### config.mk
export PLATFORM = ihp-sg13g2
export DESIGN_NAME = alu_serial_n
export DESIGN_NICKNAME = d
export VERILOG_FILES = /design/src/rtl/alu_serial_n_pkg.sv /design/src/rtl/alu_serial_n_alu_4.sv /design/src/rtl/alu_serial_n.sv
export SDC_FILE = /design/constraint.sdc
export NUM_CORES = 1
export LEC_CHECK = 0
export ABC_AREA = 1
export BUFFER_PORTS_ARGS = -buffer_cell sg13g2_buf_2
export CORE_ASPECT_RATIO = 2
export CORE_MARGIN = 25
export CORE_UTILIZATION = 35
export DETAILED_ROUTE_END_ITERATION = 8
export HOLD_SLACK_MARGIN = 0.15
export PLACE_DENSITY = 0.54
export SLEW_MARGIN = 20
export SYNTH_ARGS = -nofsm -noshare
export SYNTH_HDL_FRONTEND = slang
export SYNTH_HIERARCHICAL = 1
export SYNTH_SLANG_ARGS = --single-unit
### constraint.sdc
create_clock -name clk -period 1.65 [get_ports clk]
set_input_delay 0.33 -clock clk [delete_from_list [all_inputs] [get_ports clk]]
set_output_delay 0.33 -clock clk [all_outputs]
set_load 0.01 [all_outputs]
### src/rtl/alu_serial_n_pkg.sv
// Shared types and constants for the nibble-serial 74181-style ALU.
// Holds the FSM encoding, the common op selects and the index-width helper.
package alu_serial_n_pkg;

  typedef enum logic [1:0] {
    ST_IDLE = 2'd0,
    ST_RUN  = 2'd1,
    ST_DONE = 2'd2
  } state_e;

  // Arithmetic selects (mode = 0)
  localparam logic [3:0] ALU_OP_ADD = 4'b1001;
  localparam logic [3:0] ALU_OP_SUB = 4'b0110;
  // Logic selects (mode = 1)
  localparam logic [3:0] ALU_OP_XOR = 4'b0110;
  localparam logic [3:0] ALU_OP_AND = 4'b1011;
  localparam logic [3:0] ALU_OP_OR  = 4'b1110;

  function automatic int idx_width(input int n);
    return (n > 1) ? $clog2(n) : 1;
  endfunction

endpackage

### src/rtl/alu_serial_n_alu_4.sv
// Behavioural 4-bit 74181 slice, active-high data, active-low carry in/out.
// Arithmetic result is P + G + carry; logic result is the carry-free XNOR of P and G.
module alu_4 (
  input  logic [3:0] a,
  input  logic [3:0] b,
  input  logic [3:0] s,
  input  logic       m,
  input  logic       cn,
  output logic [3:0] f,
  output logic       cn4,
  output logic       pg,
  output logic       gg
);

  logic [3:0] p;
  logic [3:0] g;
  logic [4:0] sum;

  // G is always a subset of P, so P and G double as propagate and generate.
  assign p   = a | (b & {4{s[0]}}) | (~b & {4{s[1]}});
  assign g   = (a & ~b & {4{s[2]}}) | (a & b & {4{s[3]}});
  assign sum = {1'b0, p} + {1'b0, g} + {4'b0000, ~cn};

  assign f   = m ? ~(p ^ g) : sum[3:0];
  assign cn4 = ~sum[4];
  assign pg  = ~(&p);
  assign gg  = ~(g[3] | (p[3] & g[2]) | (p[3] & p[2] & g[1]) | (p[3] & p[2] & p[1] & g[0]));

endmodule

### src/rtl/alu_serial_n.sv
// Nibble-serial WIDTH-bit ALU: one alu_4 slice per clock, LSB nibble first,
// ripple carry held in a register between slices; start/done handshake.
module alu_serial_n #(
  parameter int WIDTH = 16
) (
  input  logic             clk,
  input  logic             reset,
  input  logic             start,
  input  logic [3:0]       alu_op,
  input  logic             mode,
  input  logic [WIDTH-1:0] x,
  input  logic [WIDTH-1:0] y,
  input  logic             c_in,
  output logic             busy,
  output logic             done,
  output logic [WIDTH-1:0] z,
  output logic             c_out,
  output logic             zero
);
  import alu_serial_n_pkg::*;

  localparam int N     = WIDTH / 4;
  localparam int IDX_W = idx_width(N);

  state_e               state_q, state_d;
  logic [IDX_W-1:0]     idx_q, idx_d;
  logic [N-1:0][3:0]    x_q, x_d;
  logic [N-1:0][3:0]    y_q, y_d;
  logic [N-1:0][3:0]    acc_q, acc_d;
  logic [3:0]           op_q, op_d;
  logic                 mode_q, mode_d;
  logic                 carry_q, carry_d;
  logic [WIDTH-1:0]     z_q, z_d;
  logic                 cout_q, cout_d;
  logic                 zero_q, zero_d;

  logic [3:0]           slice_f;
  logic                 slice_cn4;
  logic                 slice_pg;
  logic                 slice_gg;
  logic                 last_slice;
  logic                 unused_slice;

  alu_4 u_slice (
    .a   (x_q[idx_q]),
    .b   (y_q[idx_q]),
    .s   (op_q),
    .m   (mode_q),
    .cn  (carry_q),
    .f   (slice_f),
    .cn4 (slice_cn4),
    .pg  (slice_pg),
    .gg  (slice_gg)
  );

  // Ripple-only design: the group lookahead outputs are intentionally dropped.
  assign unused_slice = &{1'b0, slice_pg, slice_gg};
  assign last_slice   = (idx_q == IDX_W'(N - 1));

  always_ff @(posedge clk) begin
    if (reset) begin
      state_q <= ST_IDLE;
      idx_q   <= '0;
      z_q     <= '0;
      cout_q  <= 1'b1;
      zero_q  <= 1'b1;
    end else begin
      state_q <= state_d;
      idx_q   <= idx_d;
      z_q     <= z_d;
      cout_q  <= cout_d;
      zero_q  <= zero_d;
    end
  end

  // Operand and partial-result storage needs no reset: a new op rewrites all of it.
  always_ff @(posedge clk) begin
    x_q     <= x_d;
    y_q     <= y_d;
    acc_q   <= acc_d;
    op_q    <= op_d;
    mode_q  <= mode_d;
    carry_q <= carry_d;
  end

  always_comb begin
    state_d = state_q;
    unique case (state_q)
      ST_IDLE: if (start)      state_d = ST_RUN;
      ST_RUN:  if (last_slice) state_d = ST_DONE;
      ST_DONE:                 state_d = ST_IDLE;
      default:                 state_d = ST_IDLE;
    endcase
  end

  always_comb begin
    x_d     = x_q;
    y_d     = y_q;
    acc_d   = acc_q;
    op_d    = op_q;
    mode_d  = mode_q;
    carry_d = carry_q;
    idx_d   = idx_q;
    z_d     = z_q;
    cout_d  = cout_q;
    zero_d  = zero_q;
    if (state_q == ST_IDLE && start) begin
      x_d     = x;
      y_d     = y;
      op_d    = alu_op;
      mode_d  = mode;
      carry_d = c_in;
      idx_d   = '0;
    end else if (state_q == ST_RUN) begin
      acc_d[idx_q] = slice_f;
      carry_d      = slice_cn4;
      idx_d        = idx_q + IDX_W'(1);
      // Visible result is published in one step so no partial z ever shows.
      if (last_slice) begin
        z_d    = acc_d;
        cout_d = slice_cn4;
        zero_d = (acc_d == '0);
      end
    end
  end

  always_comb begin
    busy = (state_q == ST_RUN) || (state_q == ST_DONE);
    done = (state_q == ST_DONE);
  end

  assign z     = z_q;
  assign c_out = cout_q;
  assign zero  = zero_q;

endmodule
### ihp-sg13g2_excerpts/config.mk
# From ihp-sg13g2/config.mk (excerpt)
# A value set with ?= is a default, which the design's own settings replace.
export DONT_USE_CELLS += \
sg13g2_lgcp_1 \
sg13g2_sighold \
sg13g2_slgcp_1 \
sg13g2_dfrbp_2
export IO_PLACER_V ?= Metal2
export IO_PLACER_H ?= Metal3
export MIN_ROUTING_LAYER    ?= Metal2
export MAX_ROUTING_LAYER    ?= Metal5
### ihp-sg13g2_excerpts/tech.lef
# From ihp-sg13g2/lef/sg13g2_tech.lef (excerpt)
LAYER Metal1
  TYPE ROUTING ;
  DIRECTION HORIZONTAL ;
  PITCH 0.42 ;
  WIDTH 0.16 ;
END Metal1
LAYER Metal2
  TYPE ROUTING ;
  DIRECTION VERTICAL ;
  PITCH 0.48 ;
  WIDTH 0.20 ;
END Metal2
LAYER Metal3
  TYPE ROUTING ;
  DIRECTION HORIZONTAL ;
  PITCH 0.42 ;
  WIDTH 0.20 ;
END Metal3
LAYER Metal4
  TYPE ROUTING ;
  DIRECTION VERTICAL ;
  PITCH 0.48 ;
  WIDTH 0.20 ;
END Metal4
LAYER Metal5
  TYPE ROUTING ;
  DIRECTION HORIZONTAL ;
  PITCH 0.42 ;
  WIDTH 0.20 ;
END Metal5
# From ihp-sg13g2/lef/sg13g2_stdcell.lef (excerpt)
SITE CoreSite
  CLASS CORE ;
  SIZE 0.48 BY 3.78 ;
END CoreSite
### ihp-sg13g2_excerpts/setRC.tcl
# From ihp-sg13g2/setRC.tcl (excerpt)
# Resistance in kohm and capacitance in pF, per um of wire. Final timing uses extracted values instead.
set_layer_rc -layer Metal2 -resistance 2.53519E-03 -capacitance 1.69121E-04
set_layer_rc -layer Metal3 -resistance 1.54329E-03 -capacitance 1.82832E-04
set_layer_rc -layer Metal4 -resistance 6.31424E-04 -capacitance 1.66454E-04
set_layer_rc -layer Metal5 -resistance 6.84051E-04 -capacitance 8.57431E-05
set_wire_rc -signal -resistance 2.07259E-03 -capacitance 1.73072E-04
set_wire_rc -clock -resistance 2.48603E-03 -capacitance 1.44812E-04
### ihp-sg13g2_excerpts/cells.lib
/* An excerpt, not the whole library; the values are those that the flow read. It holds, for a
   selection of cell families, the type with the most instances after synthesis of run 1. It also
   covers part of the worst setup path after layout of run 1. Delay tables are given for some arcs
   of that path, cut to the rows and columns near its slews and loads. Where several tables fit an
   arc's edges, the slowest sets its delay; tables that set no delay on this path are left out.
   Further tables are examples, with their first few index points only. Other cells, attributes and
   tables are omitted. */
/* ihp-sg13g2/lib/sg13g2_stdcell_typ_1p20V_25C.lib */
library (sg13g2_stdcell_typ_1p20V_25C) {
  delay_model : table_lookup;
  capacitive_load_unit (1,pf);
  leakage_power_unit : "1pW";
  time_unit : "1ns";
  voltage_unit : "1V";
  nom_temperature : 25;
  nom_voltage : 1.2;
  operating_conditions (sg13g2_stdcell_typ_1p20V_25C) {
    process : 1;
    temperature : 25;
    voltage : 1.2;
  }
  lu_table_template (TIMING_DELAY_7x7ds1) {
    variable_1 : input_net_transition;
    variable_2 : total_output_net_capacitance;
  }
  power_lut_template (passive_POWER_7x1ds1) {
    variable_1 : input_transition_time;
  }
  cell (sg13g2_a22oi_1) {
    area : 10.8486;
    pin (Y) {
      direction : "output";
      function : "!((A1*A2)+(B1*B2))";
      timing () {
        related_pin : "B1";
        timing_sense : negative_unate;
        timing_type : combinational;
        when : "(A1 * !A2)";
        cell_rise (TIMING_DELAY_7x7ds1) {
          index_1 ("0.0186, 0.0966");
          index_2 ("0.001, 0.0234, 0.039");
          values ( \
            "0.0570122, 0.189285, 0.279486", \
            "0.0875936, 0.225227, 0.315707" \
          );
        }
      }
    }
    pin (A1) {
      direction : "input";
      capacitance : 0.00310361;
    }
    pin (A2) {
      direction : "input";
      capacitance : 0.00309569;
    }
    pin (B1) {
      direction : "input";
      capacitance : 0.00303787;
    }
    pin (B2) {
      direction : "input";
      capacitance : 0.00301539;
    }
  }
  cell (sg13g2_buf_8) {
    area : 23.5872;
    pin (X) {
      direction : "output";
      function : "A";
      timing () {
        related_pin : "A";
        timing_sense : positive_unate;
        timing_type : combinational;
        cell_fall (TIMING_DELAY_7x7ds1) {
          index_1 ("0.0186, 0.0966");
          index_2 ("0.001, 0.1872");
          values ( \
            "0.0630408, 0.128584", \
            "0.100198, 0.166951" \
          );
        }
      }
    }
    pin (A) {
      direction : "input";
      capacitance : 0.00856578;
    }
  }
  cell (sg13g2_dfrbpq_1) {
    area : 48.9888;
    cell_leakage_power : 510.516;
    pin (Q) {
      direction : "output";
      function : "IQ";
    }
    pin (CLK) {
      direction : "input";
      capacitance : 0.00276968;
      internal_power () {
        rise_power (passive_POWER_7x1ds1) {
          index_1 ("0.0186, 0.0966, 0.174");
          values ( \
            "0.0110468, 0.0106605, 0.0106869" \
          );
        }
      }
    }
    pin (D) {
      direction : "input";
      capacitance : 0.00141962;
    }
    pin (RESET_B) {
      direction : "input";
      capacitance : 0.00508666;
    }
    ff (IQ,IQN) {
      clear : "RESET_B'";
      clocked_on : "CLK";
      next_state : "D";
    }
  }
  cell (sg13g2_dfrbpq_2) {
    area : 50.8032;
    pin (Q) {
      direction : "output";
      function : "IQ";
      timing () {
        related_pin : "CLK";
        timing_sense : non_unate;
        timing_type : rising_edge;
        cell_fall (TIMING_DELAY_7x7ds1) {
          index_1 ("0.0186, 0.0966");
          index_2 ("0.001, 0.0468");
          values ( \
            "0.166796, 0.229169", \
            "0.204373, 0.266674" \
          );
        }
      }
    }
    pin (CLK) {
      direction : "input";
      capacitance : 0.00277906;
    }
    pin (D) {
      direction : "input";
      capacitance : 0.00142328;
    }
    pin (RESET_B) {
      direction : "input";
      capacitance : 0.00513072;
    }
    ff (IQ,IQN) {
      clear : "RESET_B'";
      clocked_on : "CLK";
      next_state : "D";
    }
  }
  cell (sg13g2_inv_1) {
    area : 5.4432;
    cell_leakage_power : 63.0032;
    pin (Y) {
      direction : "output";
      function : "!(A)";
    }
    pin (A) {
      direction : "input";
      capacitance : 0.00286745;
    }
  }
  cell (sg13g2_inv_4) {
    area : 10.8864;
    pin (Y) {
      direction : "output";
      function : "!(A)";
      timing () {
        related_pin : "A";
        timing_sense : negative_unate;
        timing_type : combinational;
        cell_fall (TIMING_DELAY_7x7ds1) {
          index_1 ("0.0186, 0.0966, 0.174");
          index_2 ("0.001, 0.0936");
          values ( \
            "0.0162646, 0.0721143", \
            "0.0319803, 0.117677", \
            "0.0399339, 0.151627" \
          );
        }
      }
    }
    pin (A) {
      direction : "input";
      capacitance : 0.0112211;
    }
  }
  cell (sg13g2_mux2_1) {
    area : 18.144;
    cell_leakage_power : 246.339;
    pin (X) {
      direction : "output";
      function : "(!S*A0)+(S*A1)";
    }
    pin (A0) {
      direction : "input";
      capacitance : 0.00278055;
    }
    pin (A1) {
      direction : "input";
      capacitance : 0.00288461;
    }
    pin (S) {
      direction : "input";
      capacitance : 0.00505031;
    }
  }
  cell (sg13g2_nand2_1) {
    area : 7.2576;
    cell_leakage_power : 81.2456;
    pin (Y) {
      direction : "output";
      function : "!(A*B)";
    }
    pin (A) {
      direction : "input";
      capacitance : 0.00288593;
    }
    pin (B) {
      direction : "input";
      capacitance : 0.00297812;
    }
  }
  cell (sg13g2_nand3_1) {
    area : 9.072;
    pin (Y) {
      direction : "output";
      function : "!(A*B*C)";
      timing () {
        related_pin : "C";
        timing_sense : negative_unate;
        timing_type : combinational;
        cell_rise (TIMING_DELAY_7x7ds1) {
          index_1 ("0.0186, 0.0966");
          index_2 ("0.001, 0.0234");
          values ( \
            "0.0313866, 0.0958941", \
            "0.0617536, 0.139592" \
          );
        }
      }
    }
    pin (A) {
      direction : "input";
      capacitance : 0.00287977;
    }
    pin (B) {
      direction : "input";
      capacitance : 0.00300949;
    }
    pin (C) {
      direction : "input";
      capacitance : 0.00297917;
    }
  }
}
======== The excerpt's cells in the synthesized netlist of run 1 ========
instances and area
  cell type                      number  area (um^2)
  dfrbpq_1                       76      3723.1
  nand2_1                        65      471.7
  mux2_1                         46      834.6
  inv_1                          33      179.6
  a22oi_1                        17      184.4
  nand3_1                        10      90.7
  buf_8                          2       47.2
  inv_4                          2       21.8
  types not in the excerpt (22)  126     1212.0
  total                          377     6765.3

======== Cell delays on the worst setup path of the routed design of run 1 ========
Extracted parasitics: loads include the wires, and delays are computed at the effective capacitance, not at the whole load.
start of the path
  path kind ............................... reg2reg
  launch clock arrival .................... 0.2920 ns
arc by arc
  cell type  timing arc  transitions  input wire delay (ns)  input slew (ns)  fanout  output load (pF)  arc delay (ns)
  dfrbpq_2   CLK->Q      rise->fall   0.0000                 0.0269           5       0.0343            0.2158
  buf_8      A->X        fall->fall   0.0004                 0.0652           2       0.0168            0.0908
  nand2_2    B->Y        fall->rise   0.0002                 0.0233           2       0.0181            0.0510
  inv_4      A->Y        rise->fall   0.0002                 0.0524           7       0.0418            0.0529
  a22oi_1    B1->Y       fall->rise   0.0007                 0.0435           1       0.0070            0.1025
  nand2_2    A->Y        rise->fall   0.0001                 0.0978           3       0.0206            0.1007
  nand2_1    B->Y        fall->rise   0.0002                 0.0819           1       0.0038            0.0573
  nand3_1    B->Y        rise->fall   0.0000                 0.0410           2       0.0077            0.1020
  nand2_1    A->Y        fall->rise   0.0001                 0.0862           1       0.0062            0.0603
  nand2_2    A->Y        rise->fall   0.0000                 0.0468           2       0.0121            0.0614
  nand2_2    A->Y        fall->rise   0.0000                 0.0505           1       0.0069            0.0379
  nand2_2    A->Y        rise->fall   0.0001                 0.0376           2       0.0132            0.0609
  nand2_2    A->Y        fall->rise   0.0001                 0.0612           3       0.0139            0.0529
  nand2_2    A->Y        rise->fall   0.0002                 0.0451           1       0.0064            0.0474
  nand2_2    A->Y        fall->rise   0.0001                 0.0400           1       0.0068            0.0348
  nand2_2    A->Y        rise->fall   0.0001                 0.0285           4       0.0210            0.0754
  nand3_1    C->Y        fall->rise   0.0002                 0.0744           1       0.0125            0.0910
  nand2_2    A->Y        rise->fall   0.0002                 0.0759           2       0.0098            0.0653
  nor2_2     B->Y        fall->rise   0.0001                 0.0491           1       0.0065            0.0572
  nand2_2    A->Y        rise->fall   0.0001                 0.0487           1       0.0169            0.0734
  nor2_2     A->Y        fall->rise   0.0004                 0.0643           1       0.0040            0.0625
  nand2_1    B->Y        rise->fall   0.0000                 0.0403           1       0.0036            0.0531
  nand2_1    A->Y        fall->rise   0.0000                 0.0358           1       0.0028            0.0328
at the end point
  data arrival time ....................... 1.9349 ns
  required time ........................... 1.8259 ns
  path slack .............................. -0.1090 ns

==> metrics list, run 1 <==
- Number of design-rule violations left by the first detailed-router iteration: ~170
* DIE AREA: about 0.036 sq mm
- The flow ran to the end, but the final reports show violations.
- Largest vdd supply drop: roughly 9.3 mV
* Final setup violation count: 19
- The worst setup path is launched from a flip-flop.
- WS Path Type: reg -> reg
* Per-cell via count in the routed design: between 5 and 6
- Pin slew with the least headroom to its limit: roughly 0.22 ns
- Pin placement for this block handled just over 60 I/O pins.
- The internal power of the cells totals about 4.8 mW.
- Summing all multi-input logic gate instances after layout gives ~0.0027 sq mm.
- Combined area of all synthesized cells: 0.006724 sq mm
* Part of the power in combinational logic: 17.9%
- Entering global routing, the biggest net connects 17 pins.
- Total wire length: between 10000 and 15000 um
- Type of element capturing the critical path: flip-flop
- Routability-driven placement finished with a final weighted congestion of roughly 0.51.
- Core Box Area: ~0.019 sq mm
- In this run the power spent charging and discharging nets is roughly 1.3 mW.
- Worst clock skew: between 0.007 and 0.008 ns
- Standard cell with the maximum stage delay on the critical path: dfrbpq_2
* # clock sinks: 76
- Data on the critical path arrives at its endpoint at 1.93 ns.
- From left edge to right edge, the die measures ~150 um.
- Worst slack on hold paths: roughly 0.22 ns
* Unrepaired setup endpoints after global routing: yes
- Buffers inserted during clock tree synthesis total 17.
- Max-Cap Viols: 0
* Number of hold buffers added after CTS: 0
* Worst reg-to-reg path cell count: 22
- Routed wire length per instance: 23.25 um
- Count of standard-cell rows: 51
- In the detailed route, the total length drawn on Metal3 is about 5500 um.
- Global router's overall resource usage: under 10%
- The tree is rooted in a buf_8.
* Net count reported at finish: approximately 630
* Count of warnings emitted by yosys: 4
- In the layout the commonest cells are buf_2, tiehi, dfrbpq_1, buf_1, mux2_1.
* Via count: around 3k
- Average size of a mapped cell: about 18 sq um
- At the worst endpoint, the required time is between 1.5 and 2 ns.
- Most frequent CP cell: nand2_2
* Final period utilization: 106.6%
- Place WS: -0.2299 ns
- The die is 246.0 um tall.
- Clock-pin slew was measured on the worst setup and hold paths at ~0.030 ns.
- Traced cell by cell, the critical path runs through buf_8, nand2_2, inv_4, a22oi_1, nand2_2, nand2_1, nand3_1, nand2_1, nand2_2, nand2_2, nand2_2, nand2_2, nand2_2, nand2_2, nand2_2, nand3_1, nand2_2, nor2_2, nand2_2, nor2_2, nand2_1, nand2_1.
- The H-tree was split into 4 levels.
- Overflow after GRT: 0
- Share of power burned in the clock network: about 34%
- Power per Cell Area: around 650 mW/mm^2
- Number of well taps: 0
* Count of inserted antenna diode cells: 0
* Remaining DRCs: 0
- Headroom to the max-slew limit came out at between 90 and 100%.
* Flop pwr share: 48.3%
- Max Root-Sink Buffers: 2
- First drt pass iteration count: 4
* Length of routed wiring on Metal2: approximately 7800 um
- Path class of the lowest-slack min-delay path: in -> reg
* Max incr delay on CP: approximately 0.22 ns
* TNS Setup: -0.8506 ns
- After layout, the worst setup slack is -0.1090 ns.
- TritonCTS built the clock tree.
* Switch share: about a fifth
- Clock latency on the worst-skew pair, taken at its later pin, is roughly 0.29 ns.
- Number of global-route vias before repair: 3115
- Global-route wire length before repair: roughly 21000 um
- Of all nets on the critical path, the largest fanout is 7.
- Relative area change from synthesis to final layout: 38.21%
- Synthesized netlist cell count: between 300 and 400
- Hold Path Stages: 3
- The final count of hold timing violations was 0.
- Number of max-fanout violations in the final report: 1
* Violations in the final reports: fanout limit, setup timing
- The analysis attributes to cell leakage a power of 643.0 nW.
* Number of filler cells placed in the layout: 1148
- Final ANT Viol Nets: 0
* Count of buffers from port buffering: 60
- Across the whole layout, storage elements account for 0.003727 sq mm.
- Cells with a size suffix above 1 make up a little under a third of the layout.
- Final period demand of the worst path: 1.759 ns
- The number of antenna violations at the first check in global routing is 0.
- Most frequent standard cell in the layout excluding fill and tap cells: buf_2
- Measured on the finished design, the core utilization comes to around half.
- Initial standard-cell utilization of the core: between 30 and 40%
* Metal4 wire len: 522 um
- Final number of max-transition violations: 0
- Static timing analysis puts the maximum clock frequency at about 570 MHz.
- Dpl hpwl: ~11000 um
[power by group through the flow]
stage	registers [mW]	clock network, mW	logic [mW]
final	2.93	2.06	1.08
after global routing	2.96	2.17	1.20
after CTS	2.94	2.10	0.970
after detailed placement	2.96	0	0.866
after global placement	2.95	0	0.855
after floorplan	2.90	0	0.577
[cell type report]
class                   count  area share, %
multi-input cells         240          29.46
repair buffers            142          13.57
clock inverters             4         0.2343
flip-flops and latches     76          40.10
clock buffers              17          8.063
tie cells                  76          5.935
inverters                  39          2.636
[final timing paths]
path / slack [ns] / start / to
max: -0.11 / idx_q[0]$_SDFFE_PP0P_ / zero$_SDFFE_PP1P_
min: 0.22 / c_in / carry_q$_DFFE_PP_
max reg2reg: -0.11 / idx_q[0]$_SDFFE_PP0P_ / zero$_SDFFE_PP1P_
min reg2reg: 0.28 / z[0]$_SDFFE_PP0P_ / z[0]$_SDFFE_PP0P_
[registers in the layout, indices dropped and copies added (netlist names)]
register / count
acc_q: 16
c_out: 1
x_q: 16
state_q: 2
op_q: 4
z: 16
y_q: 16
mode_q: 1
zero: 1
idx_q: 2
carry_q: 1
[worst max-delay path, delay by kind of cell (launching register included)]
family / cells / cell delay (ns)
simple gates: 19 / 1.17
flops: 1 / 0.22
buf+inv: 2 / 0.14
compound gates: 1 / 0.10
[what timing repair did]
action,CTS,global route
gates cloned,0,0
setup buffers,20,5
hold endpoints to repair,0,0
resized for setup,25,45
pin swaps,20,16
setup endpoints to repair,30,34
[per-layer routing]
layer,part of all wire (%),vias up,track usage [%]
Metal1,-,1669,-
Metal2,57,1291,14.42
Metal3,40,49,7.585
Metal4,3.8,0,0.1488
Metal5,0,-,0
[metrics by stage]
step / instance area (sq um) / instances / total power, mW
finish: 9293 / 594 / 6.071
global placement: 8107 / 555 / 3.808
floorplan: 7276 / 447 / 3.481
CTS: 9136 / 596 / 6.007
global route: 9293 / 594 / 6.323
detailed placement: 8107 / 555 / 3.822
(Power assumes the default switching activity.)
==> run 2: changes to the inputs <==
--- a/config.mk
+++ b/config.mk
@@ -12,7 +12,6 @@
 export CORE_UTILIZATION = 35
 export DETAILED_ROUTE_END_ITERATION = 8
 export HOLD_SLACK_MARGIN = 0.15
-export PLACE_DENSITY = 0.54
 export SLEW_MARGIN = 20
 export SYNTH_ARGS = -nofsm -noshare
 export SYNTH_HDL_FRONTEND = slang
==> run 2 against run 1 <==
Compared with the run above:
- design area shrank 1.9%
- setup slack lost 0.030 ns
- critical endpoint is now z[10]$_SDFFE_PP0P_
- the flow still finishes with violations (fanout limit, setup timing)
- clock power about the same
- sequential power is essentially flat
==> metrics list, run 2 (synthesis results as in run 1) <==
* Flop pwr share: between 40% and 50%
- Max Root-Sink Buffers: 2
- In the layout the commonest cells are tiehi, dfrbpq_1, buf_2, buf_1, mux2_1.
- DIE AREA: about 0.036 sq mm
- Standard cell with the maximum stage delay on the critical path: dfrbpq_2
- The routed design has roughly 14000 um of wire.
* Power per Cell Area: 660.2 mW/mm^2
- Max-Cap Viols: 0
- Cell internal power was estimated by the tool at 4.793 mW.
* Count of standard-cell rows: a little over 50
- Fmax achieved: between 500 and 600 MHz
- Number of design-rule violations left by the first detailed-router iteration: approximately 150
* Final period demand of the worst path: roughly 1.8 ns
- The final count of hold timing violations came to 0.
- Of the cells placed in the final design, the portion with a size suffix greater than 1 is a little over a quarter.
- Power comes to 6.022 mW.
- Counting every sink on the clock net gives 76.
- Among the stages of the critical path, the cell type that occurs most often is nand2_2.
- Initial standard-cell utilization of the core: 35.80%
- Cells along the critical path: buf_2, nand2_2, inv_4, a22oi_1, nand2_2, nand2_2, nand3_1, nand2_1, nand2_2, nand2_2, nand2_2, nor2_2, xnor2_1, buf_2, nand3_1, nand2_2, buf_2, o21ai_1, a21oi_1
* Core Box Area: about 0.019 sq mm
- Net count reported at finish: around 630
- After clock tree synthesis, the clock-pin slew on the worst setup and hold paths is 0.03 ns.
* Unrepaired setup endpoints after global routing: yes
- Root buffer cell: buf_8
- The first global-routing pass estimated 20640 um of wire.
- For the final routed database, the setup TNS stands at -1.028 ns.
- Final number of max-transition violations: 0
- Share of power burned in the clock network: between 30% and 40%
- Number of filler cells placed in the layout: 1117
- In this run the horizontal extent of the chip is between 100 and 150 um.
- # H-tree levels: 4
- Reported leakage power: approximately 660 nW
- Worst slack on hold paths: 0.2205 ns
- Part of the power in combinational logic: between 10% and 20%
* Clock tree from TritonCTS: built
* Type of element capturing the critical path: flip-flop
- Across the placement rows, the number of tap cells is 0.
- For the pin with the worst max-slew slack, the measured transition is 0.2341 ns.
- Number of global-route vias before repair: ~3.1k
* Number of max-fanout violations in the final report: 1
- Routed wire length per instance: about 23 um
* Number of CTS-inserted buffers: 17
- Of all nets on the critical path, the largest fanout is 6.
- The first detailed-routing pass took 4 iterations.
* Number of hold buffers added after CTS: 0
- Number of I/O pins: 61
* Remaining DRCs: 0
- The worst setup path is of the reg -> reg kind.
- Together, buffers and inverters on the worst path number 4.
- Status: finished with violations
- Family of cells with the greatest summed delay on the critical path: simple AND/OR/NAND/NOR gates
* Largest vdd supply drop: approximately 7.1 mV
* Overflow after GRT: 0
- In the routed layout, each cell is associated on average with a via count of between 5 and 6.
- Clock Latency Late Sink: roughly 0.30 ns
- End-of-flow core utilization: roughly half
- Data arrival, critical path: between 1.5 and 2 ns
- Between clock sinks in the finished design, the worst skew comes to slightly below 0.01 ns.
- The number of antenna violations at the first check in global routing came to 0.
* Most frequent standard cell in the layout excluding fill and tap cells: tiehi
- Path class of the lowest-slack min-delay path: in -> reg
- Via count: between 3k and 4k
* Count of inserted antenna diode cells: 0
- At the end of routability-driven placement, the weighted congestion stood at around 0.52.
- Cell area after placement: between 0.008 and 0.009 sq mm
* Least setup slack across all paths after layout: -0.1388 ns
- Global router's overall resource usage: around 5.3%
* Pin count of the biggest net entering global routing: 17
- Switching power summed over all nets: about 1.2 mW
- After legalization and detailed placement, the total HPWL measured approximately 11000 um.
- Fin area: around 0.009 sq mm
* Height of the chip: 246.0 um
* Kind of launch point of the worst setup path: flip-flop
- The count of nets left with antenna violations once routing finished came out at 0.
- Count of buffers from port buffering: 60
- At the worst endpoint, the required time is 1.83 ns.
* Relative area change from synthesis to final layout: 35.64%
* Setup slack of the worst register-to-register path: -0.14 ns
- Final period utilization: 108.4%
* Max incr delay on CP: ~0.21 ns
- Net switching is ~20% of the power.
- Final setup violation count: 17
* Rel. slew slack: roughly nine tenths
- The checks that failed: fanout limit, setup timing.
## run 2: through the flow
stage                     std cells  worst slack [ns]
after floorplan                 447           0.02492
after global placement          553           -0.2244
after detailed placement        553           -0.2535
after CTS                       585           -0.1774
after global routing            586           -0.2919
final                           586           -0.1388
## run 2: layer usage
metal | share of wire, % | routed length, um | global-route usage [%]
Metal4 | 3.6 | 496 | 0
Metal3 | 38 | 5167 | 7.069
Metal5 | 0 | 0 | 0
Metal2 | 58 | 7963 | 14.86
## run 2: area by class of cell
class / count / area [sq um] / area share, %
multi-input cells: 240 / 2665 / 29.22
repair buffers: 134 / 1172 / 12.85
inverters: 39 / 234.1 / 2.566
clock buffers: 17 / 749.3 / 8.216
flip-flops and latches: 76 / 3727 / 40.86
clock inverters: 4 / 21.77 / 0.2387
tie cells: 76 / 551.6 / 6.047
## run 2: power groups by stage
stage          clock, mW  combinational [mW]  sequential [mW]
2_1_floorplan          0               0.577             2.90
3_3_place_gp           0               0.855             2.95
3_5_place_dp           0               0.872             2.96
4_1_cts             2.09               0.958             2.94
5_1_grt             2.17                1.14             2.96
6_report            2.05                1.04             2.94
## run 2: what timing repair did
action / 4_1_cts / 5_1_grt
gates cloned: 0 / 0
setup buffers: 12 / 1
endpoints found under the setup margin: 23 / 33
resized for setup: 25 / 19
pin swaps: 24 / 7
## run 2: worst reg2reg max path, delay by kind of cell, from the launching register on
family                    cells  stage delay (ns)
AOI/OAI and AO/OA             3             0.22
xor gates and xnor gates      1             0.15
buffers and inverters         4             0.34
DFF                           1             0.21
and+or+nand+nor              11             0.76
## run 2: final timing paths
path                                           end                  start  depth (start not counted)
worst max-delay path            z[10]$_SDFFE_PP0P_  idx_q[0]$_SDFFE_PP0P_                         19
worst min-delay path             x_q[11]$_DFFE_PP_                  x[11]                          2
worst max register to register  z[10]$_SDFFE_PP0P_  idx_q[0]$_SDFFE_PP0P_                         19
worst min register to register   z[0]$_SDFFE_PP0P_      z[0]$_SDFFE_PP0P_                          2
==> run 3: changes to the inputs <==
==> constraint.sdc (replaced) <==
create_clock -name clk -period 1.65 [get_ports clk]
set_input_delay 0.0825 -clock clk [delete_from_list [all_inputs] [get_ports clk]]
set_output_delay 0.0825 -clock clk [all_outputs]
set_load 0.01 [all_outputs]
==> run 3 against run 2 <==
Compared with the run above:
- wire length rose by 1.6%
- die area did not move
- worst hold slack got worse by 0.0053 ns
- final cell count rose by 7.5%
- critical path type unchanged
- critical path depth rose by 2
- maximum frequency rose by 0.65%
- the run still ends with fanout limit, setup timing unresolved
- global-route usage rose by 0.090 points
- clock skew fell by 0.0045 ns
- largest cell class unchanged
- first-iteration DRC count fell by 14%
- flip-flop and latch count did not move
==> metrics list, run 3 (synthesis results as in run 1) <==
- The clock network burns around 34% of the power.
* Final period utilization: 107.7%
- Counting along the longest clock path gives a buffer depth of 2.
* Per-cell via count in the routed design: between 5 and 6
- Pin count of the biggest net entering global routing: 17
- Initial standard-cell utilization of the core: a little over a third
* Number of global-route vias before repair: 3183
* Max incr delay on CP: ~0.20 ns
- Number of antenna violations at the first check in global routing: 0
- Flop pwr share: around 49%
* Count of buffers from port buffering: 60
* Total wire length: ~14000 um
- Count of inserted antenna diode cells: 0
- The floorplan step set the die width to between 100 and 150 um.
- Number of CTS-inserted buffers: 17
- Path class of the lowest-slack min-delay path: in -> reg
- Routed wire length per instance: around 22 um
- Global-route wire length before repair: between 20000 and 25000 um
- The H-tree was split into 4 levels.
* Worst clock skew: ~0.0053 ns
* Req. time, crit path: approximately 1.8 ns
- # clock sinks: 76
- Hold Crit Endpoint: idx_q[1]$_SDFFE_PP0P_
- Reported leakage power: approximately 630 nW
- Count of standard-cell rows: slightly above 50
* Final setup violation count: 17
* Number of well taps: 0
- The total area inside the core boundary comes to between 0.015 and 0.02 sq mm.
* Data arrival, critical path: 1.96 ns
* Clock Latency Late Sink: about 0.30 ns
- Switch share: between 20 and 25%
- The count of final max-slew check failures came to 0.
* Final hold violations: 0
- Before CTS, the worst setup slack after placement is -0.2494 ns.
* Root buffer cell: buf_8
* Setup slack of the worst register-to-register path: -0.13 ns
* Dpl hpwl: around 11000 um
* Number of max-fanout violations in the final report: 1
* Cells along the critical path: buf_2, nand2_2, inv_4, a22oi_1, nand2_2, buf_1, nand2_1, nand3_1, nand2_2, nand2_2, nand2_2, nand2_2, nand3_1, nand2_2, nand3_1, nand2_2, nor2_2, nand2_2, nor2_1, nand2_1, nand2_1
* Rel. slew slack: 90.94%
* Overflow after GRT: 0
* Most frequent standard cell in the layout excluding fill and tap cells: tiehi
- Overall power consumption: just over 6 mW
- Least setup slack across all paths after layout: -0.1272 ns
- Derived from the worst setup path, the maximum achievable clock frequency is 562.7 MHz.
- The startpoint identified for the worst hold timing path is start.
- The worst hold path passes through 3 cells.
* Fin area: 0.009816 sq mm
* Power per Cell Area: ~600 mW/mm^2
- TritonCTS built the clock tree.
- Reg-to-reg startpoint: idx_q[0]$_SDFFE_PP0P_
- Internal: 4.822 mW
- WS Path Type: reg -> reg
- Hold timing on the final database bottoms out at a slack of about 0.22 ns.
- After detailed placement, the design holds a cell count of between 500 and 600.
- Worst reg-to-reg path cell count: 21
* DIE AREA: between 0.03 and 0.04 sq mm
* Switching power summed over all nets: 1.231 mW
* Clock transition time at the flip-flop clock pins of the worst setup and hold paths: roughly 0.030 ns
- Worst flop-to-flop path endpoint: zero$_SDFFE_PP1P_
* Pin slew with the least headroom to its limit: roughly 0.23 ns
* Net count reported at finish: roughly 670
- From bottom edge to top edge, the die measures 246.0 um.
- Leading cell types in the layout, fill and taps excluded: tiehi, buf_2, dfrbpq_1, buf_1, mux2_1
* Via count: 3152
- Before antenna repair, the detailed router went through 4 iterations.
* Number of I/O pins: 61
- Type of element capturing the critical path: flip-flop
- Number of filler cells placed in the layout: about 1.1k
- Number of design-rule violations left by the first detailed-router iteration: around 130
* Gp weighted congestion: 0.5159
- Post-Layout Cell Count: 630
- The checks that failed: fanout limit, setup timing.
* Global router's overall resource usage: approximately 5.4%
* Unrepaired setup endpoints after global routing: yes
- Relative area change from synthesis to final layout: 45.98%
- Remaining DRCs: 0
- On the critical path, the stage with the largest delay is an instance of dfrbpq_2.
* Max-Cap Viols: 0
- In this design, the critical path's most frequently occurring cell is nand2_2.
- In the detailed route, the total length drawn on Metal4 is roughly 430 um.
* Share of final-layout standard cells stronger than drive strength 1: about a quarter
* Length of routed wiring on Metal2: a little over 8000 um
- The routed design uses 5126 um of Metal3 wire.
* Status: finished with violations
* Largest vdd supply drop: 8.758 mV
- After layout, the minimum clock period comes to about 1.8 ns.
- The detail route stage leaves a number of antenna-violating nets equal to 0.
* Part of the power in combinational logic: between 10% and 20%
* CP max FO: 6
* Cell area after placement: 0.008099 sq mm
* Kind of launch point of the worst setup path: flip-flop
run 3: cell types whose count changed in the layout (fill, tap and decap cells not counted):
cell | before | now
buf_1 | 56 | 59
nor2b_2 | 0 | 1
nand2_1 | 45 | 39
nand2_2 | 28 | 34
inv_2 | 6 | 4
buf_8 | 5 | 3
buf_2 | 74 | 75
inv_1 | 35 | 37
nor2b_1 | 1 | 0
nor2_2 | 13 | 14
dlygate4sd3_1 | 0 | 42
nor2_1 | 19 | 18
run 3: worst max path at each step:
| stage | from | to | slack, ns | cells past startpoint |
|---|---|---|---|---|
| finish | idx_q[0]$_SDFFE_PP0P_ | zero$_SDFFE_PP1P_ | -0.13 | 21 |
| global route | idx_q[1]$_SDFFE_PP0P_ | z[10]$_SDFFE_PP0P_ | -0.24 | 19 |
| CTS | idx_q[0]$_SDFFE_PP0P_ | z[10]$_SDFFE_PP0P_ | -0.09 | 19 |
| detailed placement | idx_q[1]$_SDFFE_PP0P_ | zero$_SDFFE_PP1P_ | -0.25 | 20 |
| global placement | idx_q[1]$_SDFFE_PP0P_ | zero$_SDFFE_PP1P_ | -0.22 | 17 |
| floorplan | idx_q[0]$_SDFFE_PP0P_ | zero$_SDFFE_PP1P_ | 0.02 | 23 |
run 3: per-layer routing:
metal | vias up | global-route usage (%) | share of wire (%)
Metal3 | 48 | 7.147 | 37
Metal5 | - | 0 | 0
Metal4 | 0 | 0 | 3.1
Metal1 | 1733 | - | -
Metal2 | 1371 | 15.17 | 60
run 3: per-stage QoR:
stage,utilization (%),setup TNS [ns]
after floorplan,-,0
after global placement,43.12,-0.6555
after detailed placement,43.12,-1.332
after CTS,51.49,-0.6661
after global routing,52.26,-3.500
final,52.26,-1.008
run 3: power by group through the flow:
stage	clock [mW]	combinational [mW]	sequential, mW
6_report	2.04	1.08	2.94
2_1_floorplan	0	0.577	2.90
4_1_cts	2.07	1.00	2.94
3_3_place_gp	0	0.856	2.95
3_5_place_dp	0	0.877	2.96
5_1_grt	2.15	1.18	2.96
run 3: cell type report:
| cell class | count | area [sq um] | share of cell area [%] |
|---|---|---|---|
| Timing Repair Buffer | 178 | 1842 | 18.76 |
| Inverter | 39 | 230.4 | 2.348 |
| Multi-Input combinational cell | 240 | 2694 | 27.45 |
| Sequential cell | 76 | 3727 | 37.97 |
| Clock inverter | 4 | 21.77 | 0.2218 |
| Clock buffer | 17 | 749.3 | 7.634 |
| Tie cell | 76 | 551.6 | 5.619 |
run 3: what timing repair did:
action	in CTS	in global routing
endpoints found under the hold margin	49	0
gates resized for setup	15	30
hold buffers	42	0
setup buffers	9	6
setup endpoints to repair	16	29
pin swaps	19	17
run 3: worst max-delay path, delay by kind of cell (launching register included):
| kind | cells | cell delay [ns] |
|---|---|---|
| flops | 1 | 0.20 |
| compound gates | 1 | 0.09 |
| buf+inv | 3 | 0.25 |
| simple gates | 17 | 1.12 |
